$ cat src/rtl/shift_sequencer_if.sv
// shift_sequencer_if: start/busy/done handshake and data bus for the serial shift unit
interface shift_sequencer_if #(
   parameter int WIDTH = 16,
   parameter int AMT_W = 4
);
   logic             start;
   logic [WIDTH-1:0] operand;
   logic [AMT_W-1:0] amount;
   logic             dir;
   logic             arith;
   logic             busy;
   logic             done;
   logic [WIDTH-1:0] result;
   modport master (output start, operand, amount, dir, arith, input busy, done, result);
   modport slave  (input start, operand, amount, dir, arith, output busy, done, result);
endinterface

$ cat src/rtl/shift_sequencer.sv
// shift_sequencer: multi-cycle shifter, one bit position per clock under counter control
module shift_sequencer #(
   parameter int WIDTH = 16,
   parameter int AMT_W = 4
) (
   input logic               clk,
   input logic               rst_b,
   shift_sequencer_if.slave  bus
);
   typedef enum logic [1:0] {IDLE, SHIFT, DONE} state_t;
   state_t           state, next;
   logic [WIDTH-1:0] data, shifted, result_q;
   logic [AMT_W-1:0] cnt;
   logic             dir_q, arith_q;
   // one-bit shift of the working register; fill bit copies the MSB only for arithmetic right shifts
   always_comb shifted = dir_q ? {arith_q & data[WIDTH-1], data[WIDTH-1:1]} : {data[WIDTH-2:0], 1'b0};
   // state register
   always_ff @(posedge clk or negedge rst_b)
      if (!rst_b) state <= IDLE;
      else state <= next;
   // next state: zero-amount requests skip straight to DONE; DONE always returns to IDLE
   always_comb
      next = (state == IDLE)  ? (bus.start ? ((bus.amount == '0) ? DONE : SHIFT) : IDLE) :
             (state == SHIFT) ? ((cnt == AMT_W'(1)) ? DONE : SHIFT) : IDLE;
   // Moore outputs decoded from state
   always_comb begin
      bus.busy   = (state != IDLE);
      bus.done   = (state == DONE);
      bus.result = result_q;
   end
   // datapath: capture on accept, shift while counting down, publish result on entry to DONE
   always_ff @(posedge clk or negedge rst_b)
      if (!rst_b) begin
         data     <= '0;
         cnt      <= '0;
         dir_q    <= 1'b0;
         arith_q  <= 1'b0;
         result_q <= '0;
      end else if (state == IDLE && bus.start) begin
         data    <= bus.operand;
         cnt     <= bus.amount;
         dir_q   <= bus.dir;
         arith_q <= bus.arith;
         if (bus.amount == '0) result_q <= bus.operand;
      end else if (state == SHIFT) begin
         data <= shifted;
         cnt  <= cnt - AMT_W'(1);
         if (cnt == AMT_W'(1)) result_q <= shifted;
      end
endmodule

$ cat src/flat_wrapper.sv
// flat-port wrapper written by rule: the top's interface ports become plain ports
module shift_sequencer_flat 
#(
   parameter int WIDTH = 16,
   parameter int AMT_W = 4
)
  (clk, rst_b, bus_start, bus_operand, bus_amount, bus_dir, bus_arith, bus_busy, bus_done, bus_result);
  shift_sequencer_if #(.WIDTH(WIDTH), .AMT_W(AMT_W)) bus_i ();
  input logic clk;
  input logic rst_b;
  input wire logic [$bits(bus_i.start)-1:0] bus_start;
  input wire logic [$bits(bus_i.operand)-1:0] bus_operand;
  input wire logic [$bits(bus_i.amount)-1:0] bus_amount;
  input wire logic [$bits(bus_i.dir)-1:0] bus_dir;
  input wire logic [$bits(bus_i.arith)-1:0] bus_arith;
  output wire logic [$bits(bus_i.busy)-1:0] bus_busy;
  output wire logic [$bits(bus_i.done)-1:0] bus_done;
  output wire logic [$bits(bus_i.result)-1:0] bus_result;
  assign bus_i.start = bus_start;
  assign bus_i.operand = bus_operand;
  assign bus_i.amount = bus_amount;
  assign bus_i.dir = bus_dir;
  assign bus_i.arith = bus_arith;
  assign bus_busy = bus_i.busy;
  assign bus_done = bus_i.done;
  assign bus_result = bus_i.result;
  shift_sequencer #(.WIDTH(WIDTH), .AMT_W(AMT_W)) u_core (.clk(clk), .rst_b(rst_b), .bus(bus_i));
endmodule
$ cat config.mk
export PLATFORM = asap7
export DESIGN_NAME = shift_sequencer_flat
export DESIGN_NICKNAME = d
export VERILOG_FILES = /design/src/rtl/shift_sequencer_if.sv /design/src/rtl/shift_sequencer.sv /design/src/flat_wrapper.sv
export SDC_FILE = /design/constraint.sdc
export NUM_CORES = 1
export LEC_CHECK = 0
export ABC_AREA = 1
export BUFFER_PORTS_ARGS = -buffer_cell BUFx2_ASAP7_75t_R
export CORE_MARGIN = 1
export CORE_UTILIZATION = 40
export CORNER = BC
export CTS_CLUSTER_DIAMETER = 8
export DETAILED_ROUTE_END_ITERATION = 8
export HOLD_SLACK_MARGIN = 6.0
export PLACE_DENSITY = 0.67
export SYNTH_ARGS = -nofsm -noshare
export SYNTH_HDL_FRONTEND = slang
export SYNTH_SLANG_ARGS = --single-unit
$ cat constraint.sdc
# times in ps, capacitances in fF
create_clock -name clk -period 170 [get_ports clk]
set_input_delay 8.5 -clock clk [delete_from_list [all_inputs] [get_ports clk]]
set_output_delay 8.5 -clock clk [all_outputs]
set_load 1 [all_outputs]
# Yosys cells after proc, flatten, opt, wreduce, memory -nomap -nowiden
# Cells that the tools add are included.
dict set report totals {
  regBits 40
  in_bits 25
  wordCells 33
}
dict set report op_classes {
  addsub 1
  eq_ne 4
  n_mux 14
  bitwise_logic 1
  reduce_logical 7
}
# cell count
set ops {}
lappend ops {{2-to-1 mux 16 bit} 7}
lappend ops {{2-to-1 mux 2 bit} 5}
lappend ops {{2-to-1 mux 4 bit} 2}
lappend ops {{nonzero test 2 bit} 3}
lappend ops {{equality test 4 x 1 -> 1 bit (second input constant)} 1}
lappend ops {{zero test 4 bit} 1}
lappend ops {{subtractor 4 x 1 -> 4 bit (second input constant)} 1}
lappend ops {{AND reduction 3 bit} 1}
lappend ops {{equality test 2 x 1 -> 1 bit (second input constant)} 1}
lappend ops {{equality test 2 bit (second input constant)} 1}
lappend ops {{zero test 2 bit} 1}
lappend ops {{inequality test 2 bit (second input constant)} 1}
lappend ops {{AND 1 bit} 1}
lappend ops {{logical AND 1 bit} 1}

# Longest topological paths before layout
# Gate-level depths: netlist of the first run.
dict set report logic_depth {
  word_depth 5
  ltp_mapped 9
}

# Least setup slack after synthesis of the first run
# OpenSTA, ideal clock, no wires.
dict set report synth_path {
  kind {register to register}
  startpoint {register u_core.state[0]}
  endpoint {register u_core.result_q[6] (netlist: u_core.bus.result[6])}
  setup_ps 14.9
  t_arrival_ps 179.9
  slack_ps -24.8
  stages_incl_launch_ff 8
  cell_sequence {DFFASRHQNx1 INVx1 OAI21x1 AOI21x1 NAND2x2 BUFx6f NOR2x2 NOR2x1}
}
dict set report synth_between {
  elab_chain_cells 4
  word_cells_on_any_way 8
}
# item line_no
set synth_rtl {}
lappend synth_rtl {{start: declaration} shift_sequencer.sv:11} ;# state_t state, next;
lappend synth_rtl {{start signal: assignment} shift_sequencer.sv:20} ;# else state <= next;
lappend synth_rtl {{zero test 2 bit} shift_sequencer.sv:39} ;# end else if (state == IDLE && bus.start) begin
lappend synth_rtl {{logical AND 1 bit} shift_sequencer.sv:39}
lappend synth_rtl {{inequality test 2 bit (no source line) or nonzero test 2 bit (tied branches)} -}
lappend synth_rtl {{AND reduction 3 bit (no source line)} -}
lappend synth_rtl {{end signal: assignment} shift_sequencer.sv:44} ;# if (bus.amount == '0) result_q <= bus.operand;
lappend synth_rtl {{end signal: assignment} shift_sequencer.sv:48} ;# if (cnt == AMT_W'(1)) result_q <= shifted;
lappend synth_rtl {{end: declaration} shift_sequencer.sv:12} ;# logic [WIDTH-1:0] data, shifted, result_q;
# Parallel ways exist; a longest one is shown, timed or not.
# A chain may end at the register's enable or synchronous reset.

# Final worst setup path of the first run
dict set report layout_path {
  startpoint {register u_core.state[0]}
  endpoint {register u_core.result_q[14] (netlist: u_core.bus.result[14])}
}
# The elaborated chain is that of the path after synthesis.

==> results of run 1 <==
## flip-flops by register name, indices dropped and copies added (netlist names)
signal,flops
u_core.bus.result,16
u_core.arith_q,1
u_core.data,16
u_core.state,2
u_core.dir_q,1
u_core.cnt,4
## area by class of cell
class,count,area [um^2]
tie,40,1.75
tap,70,2.04
inverter,34,1.52
sequential,40,15.2
timing repair buffer,101,8.24
multi-input combinational,178,18.4
fill,501,42.0
clock buffer,8,0.685
## repair_timing
item	4_1_cts	5_1_grt
gates cloned	1	1
resized for setup	1	2
setup buffers	2	0
endpoints found under the hold margin	78	0
hold buffers	35	0
setup endpoints to repair	24	34
pin swaps	4	3
## kinds of logic after synthesis
family                    after synthesis  synth area share (%)
and+or+nand+nor                        97                  25.7
DFF                                    40                  41.7
AOI/OAI and AO/OA                      80                  24.5
other                                   1                 0.120
xor gates and xnor gates                1                 0.441
buffers and inverters                  50                  7.62
## synthesized netlist by cell type, types with 2 or more instances
cell type / instances / area (um^2)
AOI22x1: 3 / 0.437
BUFx2: 12 / 0.875
OAI21x1: 31 / 3.62
AOI21x1: 26 / 3.03
DFFASRHQNx1: 40 / 15.2
INVx1: 34 / 1.49
NAND3x1: 2 / 0.321
NAND2x2: 2 / 0.292
NAND2x1: 28 / 2.45
BUFx3: 3 / 0.262
NOR2x2: 10 / 1.46
AO21x1: 19 / 1.66
AND2x2: 10 / 0.875
NOR2x1: 45 / 3.94
## per-stage QoR
stage	power [uW]	hold slack, ps	std cells
after global routing	2820	6.24	471
after CTS	2720	6.25	470
after detailed placement	2460	24.4	424
after floorplan	2120	-8.40	308
final	2710	4.02	471
after global placement	2450	23.5	424
## power groups by stage
stage               clock [uW]  sequential, uW  combinational (uW)
global placement             0             750                1700
detailed placement           0             751                1710
global route               208             749                1870
CTS                        199             739                1780
finish                     197             739                1770
floorplan                    0             734                1390
## layer usage
layer  global-route usage [%]  wire length [um]  share of wire (%)
M4                       2.12                55                7.7
M7                          0                 0                  0
M6                          0                 0                  0
M5                       1.46                18                2.5
M2                       16.6               291                 41
M3                       13.2               352                 49
## path summary, 6_finish.rpt
check / endpoint / cells past startpoint / slack (ps) / from
setup / recovery: u_core.bus.result[14] / 6 / -5 / u_core.state[0]
hold / removal: u_core.bus.result[12] / 2 / 4 / rst_b
setup reg to reg: u_core.bus.result[14] / 6 / -5 / u_core.state[0]
hold reg to reg: u_core.cnt[2] / 1 / 40 / u_core.cnt[2]
max in group asynchronous: u_core.state[1] / 2 / 140 / rst_b
min in group clk: u_core.bus.result[1] / 6 / 7 / bus_operand[1]
==> flow_metrics.env, run 1 <==
export IMPL_ir_drop_uv=11700
export IMPL_critPathCaptureType="flop"
export IMPL_cp_arrival_ps=201
export IMPL_cts_root_buffer="BUFx2"
export IMPL_synth_top_flop_cell="DFFASRHQNx1"
export IMPL_final_hold_viol_count=0
export IMPL_async_flop_share_pct=100
export IMPL_setup_ws_ps=-4.81
export IMPL_drt_vias_per_instance=5.60
export IMPL_critPathMaxStageDelay_ps=60
export IMPL_period_share_pct=103
export IMPL_overflow=0
export IMPL_post_drt_wl_per_cell_um=1.52
export IMPL_grt_pass1_wl_um=1200
export IMPL_hpwlAfterDp_um=515
export IMPL_slew_violations=0
export IMPL_drt_first_iter_violations=61
export IMPL_setup_viol=22
export IMPL_fmax_mhz=5720
export IMPL_cap_violations=0
export IMPL_finalWirelength_um=717
export IMPL_synth_cell_types=18
export IMPL_grt_pass1_vias=2548
export IMPL_insertion_delay_ps=39
export IMPL_area_delta_synth_final_pct=31.4
export IMPL_gp_congestion=0.544
export IMPL_start_kind="flop"
export IMPL_setup_tns_ps=-59.8
export IMPL_p_leak_uw=0.0227
export IMPL_syn_area_um2=36.4
export IMPL_grt_max_degree=41
export IMPL_layout_commonest_cell="BUFx2"
export IMPL_placed_area_um2=44.2
export IMPL_fp_dieH_um=11.5
export IMPL_status="complete, but fails checks"
export IMPL_cts_made_buffers=5
export IMPL_h_tree_depth=2
export IMPL_relSlewSlack_pct=56.6
export IMPL_cts_tree="built"
export IMPL_critPathBufInv=1
export IMPL_core_um2=89.8
export IMPL_violations="setup timing"
export IMPL_clk_transition_reported_paths_ps=27
export IMPL_rows=35
export IMPL_preCtsSetupSlack_ps=-3.55
export IMPL_seqPwrFrac_pct=27.3
export IMPL_ys_seq_elements=40
export IMPL_p_comb_share_pct=65.5
export IMPL_grtUsageTotal_pct=6.83
export IMPL_finalClockSkew_ps=3.17
export IMPL_die_area_um2=133
export IMPL_io_pins=43
export IMPL_yosysWarnings=1
export IMPL_vias=2638
export IMPL_drive_above_1_share_pct=33.7
export IMPL_p_int_uw=1450
export IMPL_hp_class="in2async"
export IMPL_pwr_share_clk_pct=7.3
export IMPL_layout_common_cells="BUFx2 (84), NOR2x1 (45), DFFASRHQNx1 (40), TIEHIx1 (40), INVx1 (32)"
export IMPL_firstDrtPassIters=4
export IMPL_initial_core_util_pct=40.5
export IMPL_io_buffers=42
export IMPL_final_antenna_net_count=0
export IMPL_p_per_area_mw_per_mm2=56700
export IMPL_crit_type="reg2reg"
export IMPL_seq_area_frac_synth_pct=41.7
export IMPL_cts_sinks=40
export IMPL_cp_max_fo=7
export IMPL_die_w_um=11.5
export IMPL_synth_avg_cell_area_um2=0.135
export IMPL_final_core_util_pct=53.2
export IMPL_tightestPinTransition_ps=139
export IMPL_cpMaxStageDelayCell="DFFASRHQNx1"
export IMPL_stdcell_area_um2=47.8
export IMPL_diodes=0
export IMPL_power_switching_uw=1260
export IMPL_worstPathRequired_ps=196
export IMPL_min_period_ps=175
export IMPL_critPathTopFamily="flip-flops"
export IMPL_nNetsFinal=425
export IMPL_switching_share_pct=46.5
export IMPL_drc=0
export IMPL_rsz0062_at_grt="true"
export IMPL_clockBufferDepth=2
export IMPL_path_cells="NAND3x1 -> OAI21x1 -> NAND2x2 -> BUFx6f -> NOR2x2 -> NOR2x1"
export IMPL_syn_inst=269
No activity file was read; power rests on OpenSTA's default activity.
==> run 2, diff against run 1 <==
--- a/config.mk
+++ b/config.mk
@@ -7,6 +7,7 @@
 export LEC_CHECK = 0
 export ABC_AREA = 1
 export BUFFER_PORTS_ARGS = -buffer_cell BUFx2_ASAP7_75t_R
+export CORE_ASPECT_RATIO = 0.8
 export CORE_MARGIN = 1
 export CORE_UTILIZATION = 40
 export CORNER = BC
@@ -14,6 +15,7 @@
 export DETAILED_ROUTE_END_ITERATION = 8
 export HOLD_SLACK_MARGIN = 6.0
 export PLACE_DENSITY = 0.67
+export SETUP_SLACK_MARGIN = 40.0
 export SYNTH_ARGS = -nofsm -noshare
 export SYNTH_HDL_FRONTEND = slang
 export SYNTH_SLANG_ARGS = --single-unit
==> run 2 against run 1 <==
Compared with the run above: the flow still finishes with violations (setup timing); core utilization increased by 2.2 points; die area increased by 0.17%; combinational power increased by 5%; design area increased by 2.7%; fmax about the same; via count increased by 3.3%; count of clock-buffer cells in the layout decreased by 1; power increased by 3.6%; non-clock buffer count increased by 11; sequential power decreased by 0.5%; wire length increased by 2.5%; critical endpoint is now u_core.bus.result[8]; highest routed layer unchanged.
==> flow_metrics.env, run 2 (synthesis results as in run 1) <==
export IMPL_p_int_uw=1510
export IMPL_slew_violations=0
export IMPL_grt_pass1_wl_um=1230
export IMPL_grt_pass1_vias=2702
export IMPL_critPathBufInv=2
export IMPL_worst_r2r_startpoint="u_core.state[1]"
export IMPL_setup_worst_path_start="u_core.state[1]"
export IMPL_preCtsSetupSlack_ps=-8.85
export IMPL_instances_no_fill=474
export IMPL_path_cells="BUFx3 -> OAI21x1 -> AOI21x1 -> NAND2x2 -> BUFx6f -> NOR2x2 -> NOR2x1"
export IMPL_vias=2724
export IMPL_die_area_um2=133
export IMPL_r2r_end="u_core.bus.result[8]"
export IMPL_diodes=0
export IMPL_hp_class="in2reg"
export IMPL_dpl_cell_count=418
export IMPL_p_comb_share_pct=66.1
export IMPL_status="complete, but fails checks"
export IMPL_reg2regPathDepth=7
export IMPL_worstPathRequired_ps=196
export IMPL_multi_input_area_um2=18.6
export IMPL_switching_share_pct=46.1
export IMPL_min_period_ps=175
export IMPL_final_hold_viol_count=0
export IMPL_p_per_area_mw_per_mm2=57200
export IMPL_crit_type="reg2reg"
export IMPL_fmax_mhz=5720
export IMPL_cap_violations=0
export IMPL_cts_made_buffers=5
export IMPL_final_antenna_net_count=0
export IMPL_core_um2=88.6
export IMPL_firstDrtPassIters=2
export IMPL_finalWirelength_um=735
export IMPL_cp_arrival_ps=201
export IMPL_hpwlAfterDp_um=507
export IMPL_final_core_util_pct=55.4
export IMPL_seqPwrFrac_pct=26.2
export IMPL_critPathTopFamily="flip-flops"
export IMPL_nNetsFinal=436
export IMPL_cts_tree="built"
export IMPL_io_pins=43
export IMPL_setup_tns_ps=-47.7
export IMPL_cpMaxStageDelayCell="DFFASRHQNx1"
export IMPL_ff_latch_area_um2=15.2
export IMPL_initial_core_util_pct=41.0
export IMPL_drc=0
export IMPL_dr_wl_m4_um=64
export IMPL_die_w_um=12.7
export IMPL_drive_above_1_share_pct=36.2
export IMPL_pwr_share_clk_pct=7.7
export IMPL_area_delta_synth_final_pct=34.9
export IMPL_io_buffers=42
export IMPL_power_uw=2810
export IMPL_p_leak_uw=0.0241
export IMPL_drt_vias_per_instance=5.75
export IMPL_violations="setup timing"
export IMPL_drt_first_iter_violations=51
export IMPL_fp_dieH_um=10.5
export IMPL_clockBufferDepth=2
export IMPL_post_drt_wl_per_cell_um=1.55
export IMPL_rsz0062_at_grt="true"
export IMPL_insertion_delay_ps=39
export IMPL_layout_common_cells="BUFx2 (86), NOR2x1 (42), DFFASRHQNx1 (40), TIEHIx1 (40), INVx1 (32)"
export IMPL_cp_max_fo=5
export IMPL_start_kind="flop"
export IMPL_critPathCaptureType="flop"
export IMPL_critPathCapture="u_core.bus.result[8]"
export IMPL_wl_m2_um=283
export IMPL_regToRegSetupSlack_ps=-5
export IMPL_relSlewSlack_pct=71.5
export IMPL_power_switching_uw=1290
export IMPL_overflow=0
export IMPL_fill_cells=473
export IMPL_finalClockSkew_ps=3.67
export IMPL_tightestPinTransition_ps=91.2
export IMPL_setup_ws_ps=-4.69
export IMPL_m3_length_um=361
export IMPL_cts_sinks=40
export IMPL_gp_congestion=0.533
export IMPL_layout_commonest_cell="BUFx2"
export IMPL_grt_max_degree=24
export IMPL_grtUsageTotal_pct=7.17
export IMPL_path_depth=7
export IMPL_critPathMaxStageDelay_ps=60
export IMPL_setup_viol=23
export IMPL_h_tree_depth=2
export IMPL_cts_root_buffer="BUFx2"
export IMPL_ir_drop_uv=18700
export IMPL_period_share_pct=103
export IMPL_clk_transition_reported_paths_ps=29
export IMPL_rows=31
==> run 2: power groups by stage <==
| stage | Sequential, uW | Clock, uW | Combinational (uW) |
|---|---|---|---|
| 2_1_floorplan | 734 | 0 | 1390 |
| 3_3_place_gp | 751 | 0 | 1690 |
| 3_5_place_dp | 753 | 0 | 1700 |
| 4_1_cts | 735 | 219 | 1850 |
| 5_1_grt | 746 | 229 | 1940 |
| 6_report | 735 | 217 | 1860 |
==> run 2: layout make-up <==
cell class              instances  share of cell area (%)
multi-input cells             178                    37.8
repair buffers                112                    19.2
clock inverters                 1                   0.149
flip-flops and latches         40                    30.9
well taps                      62                    3.69
clock buffers                   7                    1.46
tie cells                      40                    3.57
inverters                      34                    3.15
==> run 2: what timing repair did <==
item	CTS	global route
gates cloned	3	0
endpoints found under the setup margin	42	42
hold endpoints to repair	78	0
pin swaps	5	2
setup buffers	3	1
hold buffers	41	0
resized for setup	22	2
==> run 2: worst min path at each step <==
| stage | startpoint | endpoint | cells after the start |
|---|---|---|---|
| 4_1_cts | bus_operand[10] | u_core.bus.result[10] | 6 |
| 6_report | bus_operand[12] | u_core.bus.result[12] | 6 |
| 3_3_place_gp | bus_arith | u_core.arith_q | 2 |
| 5_1_grt | bus_operand[10] | u_core.bus.result[10] | 6 |
| 2_1_floorplan | rst_b | u_core.arith_q | 0 |
| 3_5_place_dp | bus_arith | u_core.arith_q | 2 |
==> run 2: worst register-to-register path: stages (launching register included) <==
cell	delay [ps]
DFFASRHQNx1	60
BUFx3	22
OAI21x1	7
AOI21x1	14
NAND2x2	21
BUFx6f	21
NOR2x2	9
NOR2x1	8
==> run 2: through the flow <==
step,hold WS [ps],cell area [um^2]
global placement,23.4,44.0
finish,6.79,49.0
detailed placement,23.4,44.0
floorplan,-8.40,38.3
global route,6.77,49.0
CTS,6.60,48.9
==> run 2: per-layer routing <==
| layer | vias to the layer above | track usage, % | share of wire (%) |
|---|---|---|---|
| M4 | 31 | 2.37 | 8.7 |
| M2 | 1472 | 16.0 | 39 |
| M3 | 136 | 14.5 | 49 |
| M6 | 0 | 0 | 0 |
| M1 | 1085 | - | - |
| M7 | - | 0 | 0 |
| M5 | 0 | 2.00 | 3.4 |
==> run 3, diff against run 2 <==
--- a/config.mk
+++ b/config.mk
@@ -14,7 +14,7 @@
 export CTS_CLUSTER_DIAMETER = 8
 export DETAILED_ROUTE_END_ITERATION = 8
 export HOLD_SLACK_MARGIN = 6.0
-export PLACE_DENSITY = 0.67
+export PLACE_DENSITY = 0.65
 export SETUP_SLACK_MARGIN = 40.0
 export SYNTH_ARGS = -nofsm -noshare
 export SYNTH_HDL_FRONTEND = slang
==> run 3 against run 2 <==
Compared with the run above: the run still ends with setup timing unresolved; via count increased by 2.0%; count of clock-buffer cells in the layout unchanged; core utilization increased by 0.79 points; worst setup slack got worse by 0.40 ps; sequential power about the same; final cell count increased by 1.3%; non-clock buffer count increased by 6; global-route usage about the same; die area unchanged; first-iteration DRC count increased by 16%; clock skew decreased by 0.16 ps; power increased by 1.7%; largest power group unchanged.
==> flow_metrics.env, run 3 (synthesis results as in run 1) <==
export IMPL_status="complete, but fails checks"
export IMPL_violations="setup timing"
export IMPL_reg2regPathDepth=6
export IMPL_cts_tree="built"
export IMPL_worst_r2r_startpoint="u_core.state[0]"
export IMPL_period_share_pct=103
export IMPL_fp_dieH_um=10.5
export IMPL_rsz0062_at_grt="true"
export IMPL_min_path_cells=6
export IMPL_layout_common_cells="BUFx2 (87), NOR2x1 (42), DFFASRHQNx1 (40), TIEHIx1 (40)"
export IMPL_firstDrtPassIters=2
export IMPL_nNetsFinal=442
export IMPL_finalClockSkew_ps=3.51
export IMPL_setup_tns_ps=-57.7
export IMPL_dpl_cell_count=420
export IMPL_cp_arrival_ps=202
export IMPL_clockBufferDepth=2
export IMPL_die_w_um=12.7
export IMPL_io_pins=43
export IMPL_p_leak_uw=0.0246
export IMPL_final_hold_viol_count=0
export IMPL_core_um2=88.6
export IMPL_m3_usage_pct=13.9
export IMPL_initial_core_util_pct=41.0
export IMPL_start_kind="flop"
export IMPL_gp_congestion=0.537
export IMPL_setup_viol=21
export IMPL_hold_end="u_core.bus.result[7]"
export IMPL_area_delta_synth_final_pct=36.8
export IMPL_insertion_delay_ps=40
export IMPL_worstPathRequired_ps=197
export IMPL_overflow=0
export IMPL_min_period_ps=175
export IMPL_critPathMaxStageDelay_ps=59
export IMPL_final_core_util_pct=56.2
export IMPL_regToRegSetupSlack_ps=-5
export IMPL_grt_max_degree=25
export IMPL_io_buffers=42
export IMPL_finalWirelength_um=752
export IMPL_diodes=0
export IMPL_r2r_end="u_core.bus.result[2]"
export IMPL_cts_made_buffers=5
export IMPL_relSlewSlack_pct=76.1
export IMPL_ir_drop_uv=20000
export IMPL_cp_max_fo=12
export IMPL_grtUsageTotal_pct=7.20
export IMPL_die_area_um2=133
export IMPL_drive_above_1_share_pct=37.3
export IMPL_p_per_area_mw_per_mm2=57400
export IMPL_final_antenna_net_count=0
export IMPL_rows=31
export IMPL_grt_busiest_layer="M2"
export IMPL_fmax_mhz=5710
export IMPL_setup_ws_ps=-5.08
export IMPL_cts_root_buffer="BUFx2"
export IMPL_drt_vias_per_instance=5.79
export IMPL_clk_transition_reported_paths_ps=29
export IMPL_hpwlAfterDp_um=527
export IMPL_cts_sinks=40
export IMPL_hp_class="in2reg"
export IMPL_grt_pass1_wl_um=1230
export IMPL_drc=0
export IMPL_tightestPinTransition_ps=76.3
export IMPL_crit_top_cell="NOR2x1"
export IMPL_h_tree_depth=2
export IMPL_hold_path_startpoint="bus_operand[7]"
export IMPL_grtUsagem2_pct=17.3
export IMPL_grt_pass1_vias=2679
export IMPL_critPathCaptureType="flop"
export IMPL_instances_no_fill=480
export IMPL_slew_violations=0
export IMPL_grtUsagem4_pct=2.13
export IMPL_post_drt_wl_per_cell_um=1.57
export IMPL_vias=2778
export IMPL_cap_violations=0
export IMPL_cpMaxStageDelayCell="DFFASRHQNx1"
export IMPL_path_cells="NAND2x2 -> NOR2x2 -> BUFx3 -> OAI21x1 -> NOR2x1 -> NOR2x1"
export IMPL_layout_commonest_cell="BUFx2"
export IMPL_crit_type="reg2reg"
export IMPL_drt_first_iter_violations=59
## run 3: timing repair
action / CTS / global route
endpoints found under the setup margin: 42 / 42
hold buffers: 41 / 1
resized for setup: 14 / 6
endpoints found under the hold margin: 78 / 1
pin swaps: 1 / 1
setup buffers: 5 / 3
gates cloned: 1 / 1
## run 3: how the worst max path moves through the flow
stage                         start                   end  slack (ps)  depth (start not counted)
floorplan           u_core.state[0]  u_core.bus.result[6]         -19                          7
global placement    u_core.state[1]  u_core.bus.result[4]        -0.6                          7
detailed placement  u_core.state[1]  u_core.bus.result[4]          -3                          7
CTS                 u_core.state[0]  u_core.bus.result[7]          -4                          6
global route        u_core.state[0]  u_core.bus.result[4]         -10                          6
finish              u_core.state[0]  u_core.bus.result[2]          -5                          6
## run 3: worst max-delay path, delay by kind of cell (launching register included)
kind	cells	cell delay [ps]
simple gates	4	54
compound gates	1	18
buf+inv	1	27
flops	1	59
## run 3: layout make-up
class                           instances  area, um^2
Sequential cell                        40        15.2
Tie cell                               40        1.75
Tap cell                               62        1.81
Timing Repair Buffer                  118        10.1
Clock inverter                          1      0.0729
Multi-Input combinational cell        178        18.6
Inverter                               34        1.56
Clock buffer                            7       0.714
Fill cell                             503        38.8
## run 3: power by group
group,switching (uW),internal [uW]
logic,1070,829
registers,115,623
clock network,124,96.2
## run 3: metrics by stage
step | total power, uW | hold slack (ps) | setup slack [ps] | area (um^2)
2_1_floorplan | 2130 | -8.40 | -18.5 | 38.3
3_3_place_gp | 2480 | 23.7 | -0.620 | 44.4
3_5_place_dp | 2490 | 23.9 | -3.47 | 44.4
4_1_cts | 2810 | 6.12 | -4.46 | 49.0
5_1_grt | 2970 | 6.44 | -9.74 | 49.7
6_report | 2860 | 6.88 | -5.08 | 49.7
## run 3: layer usage
layer,routed length (um),vias to the layer above
M1,-,1097
M2,313,1524
M3,360,132
M4,59,25
M5,19,0
M6,0,0
M7,0,-
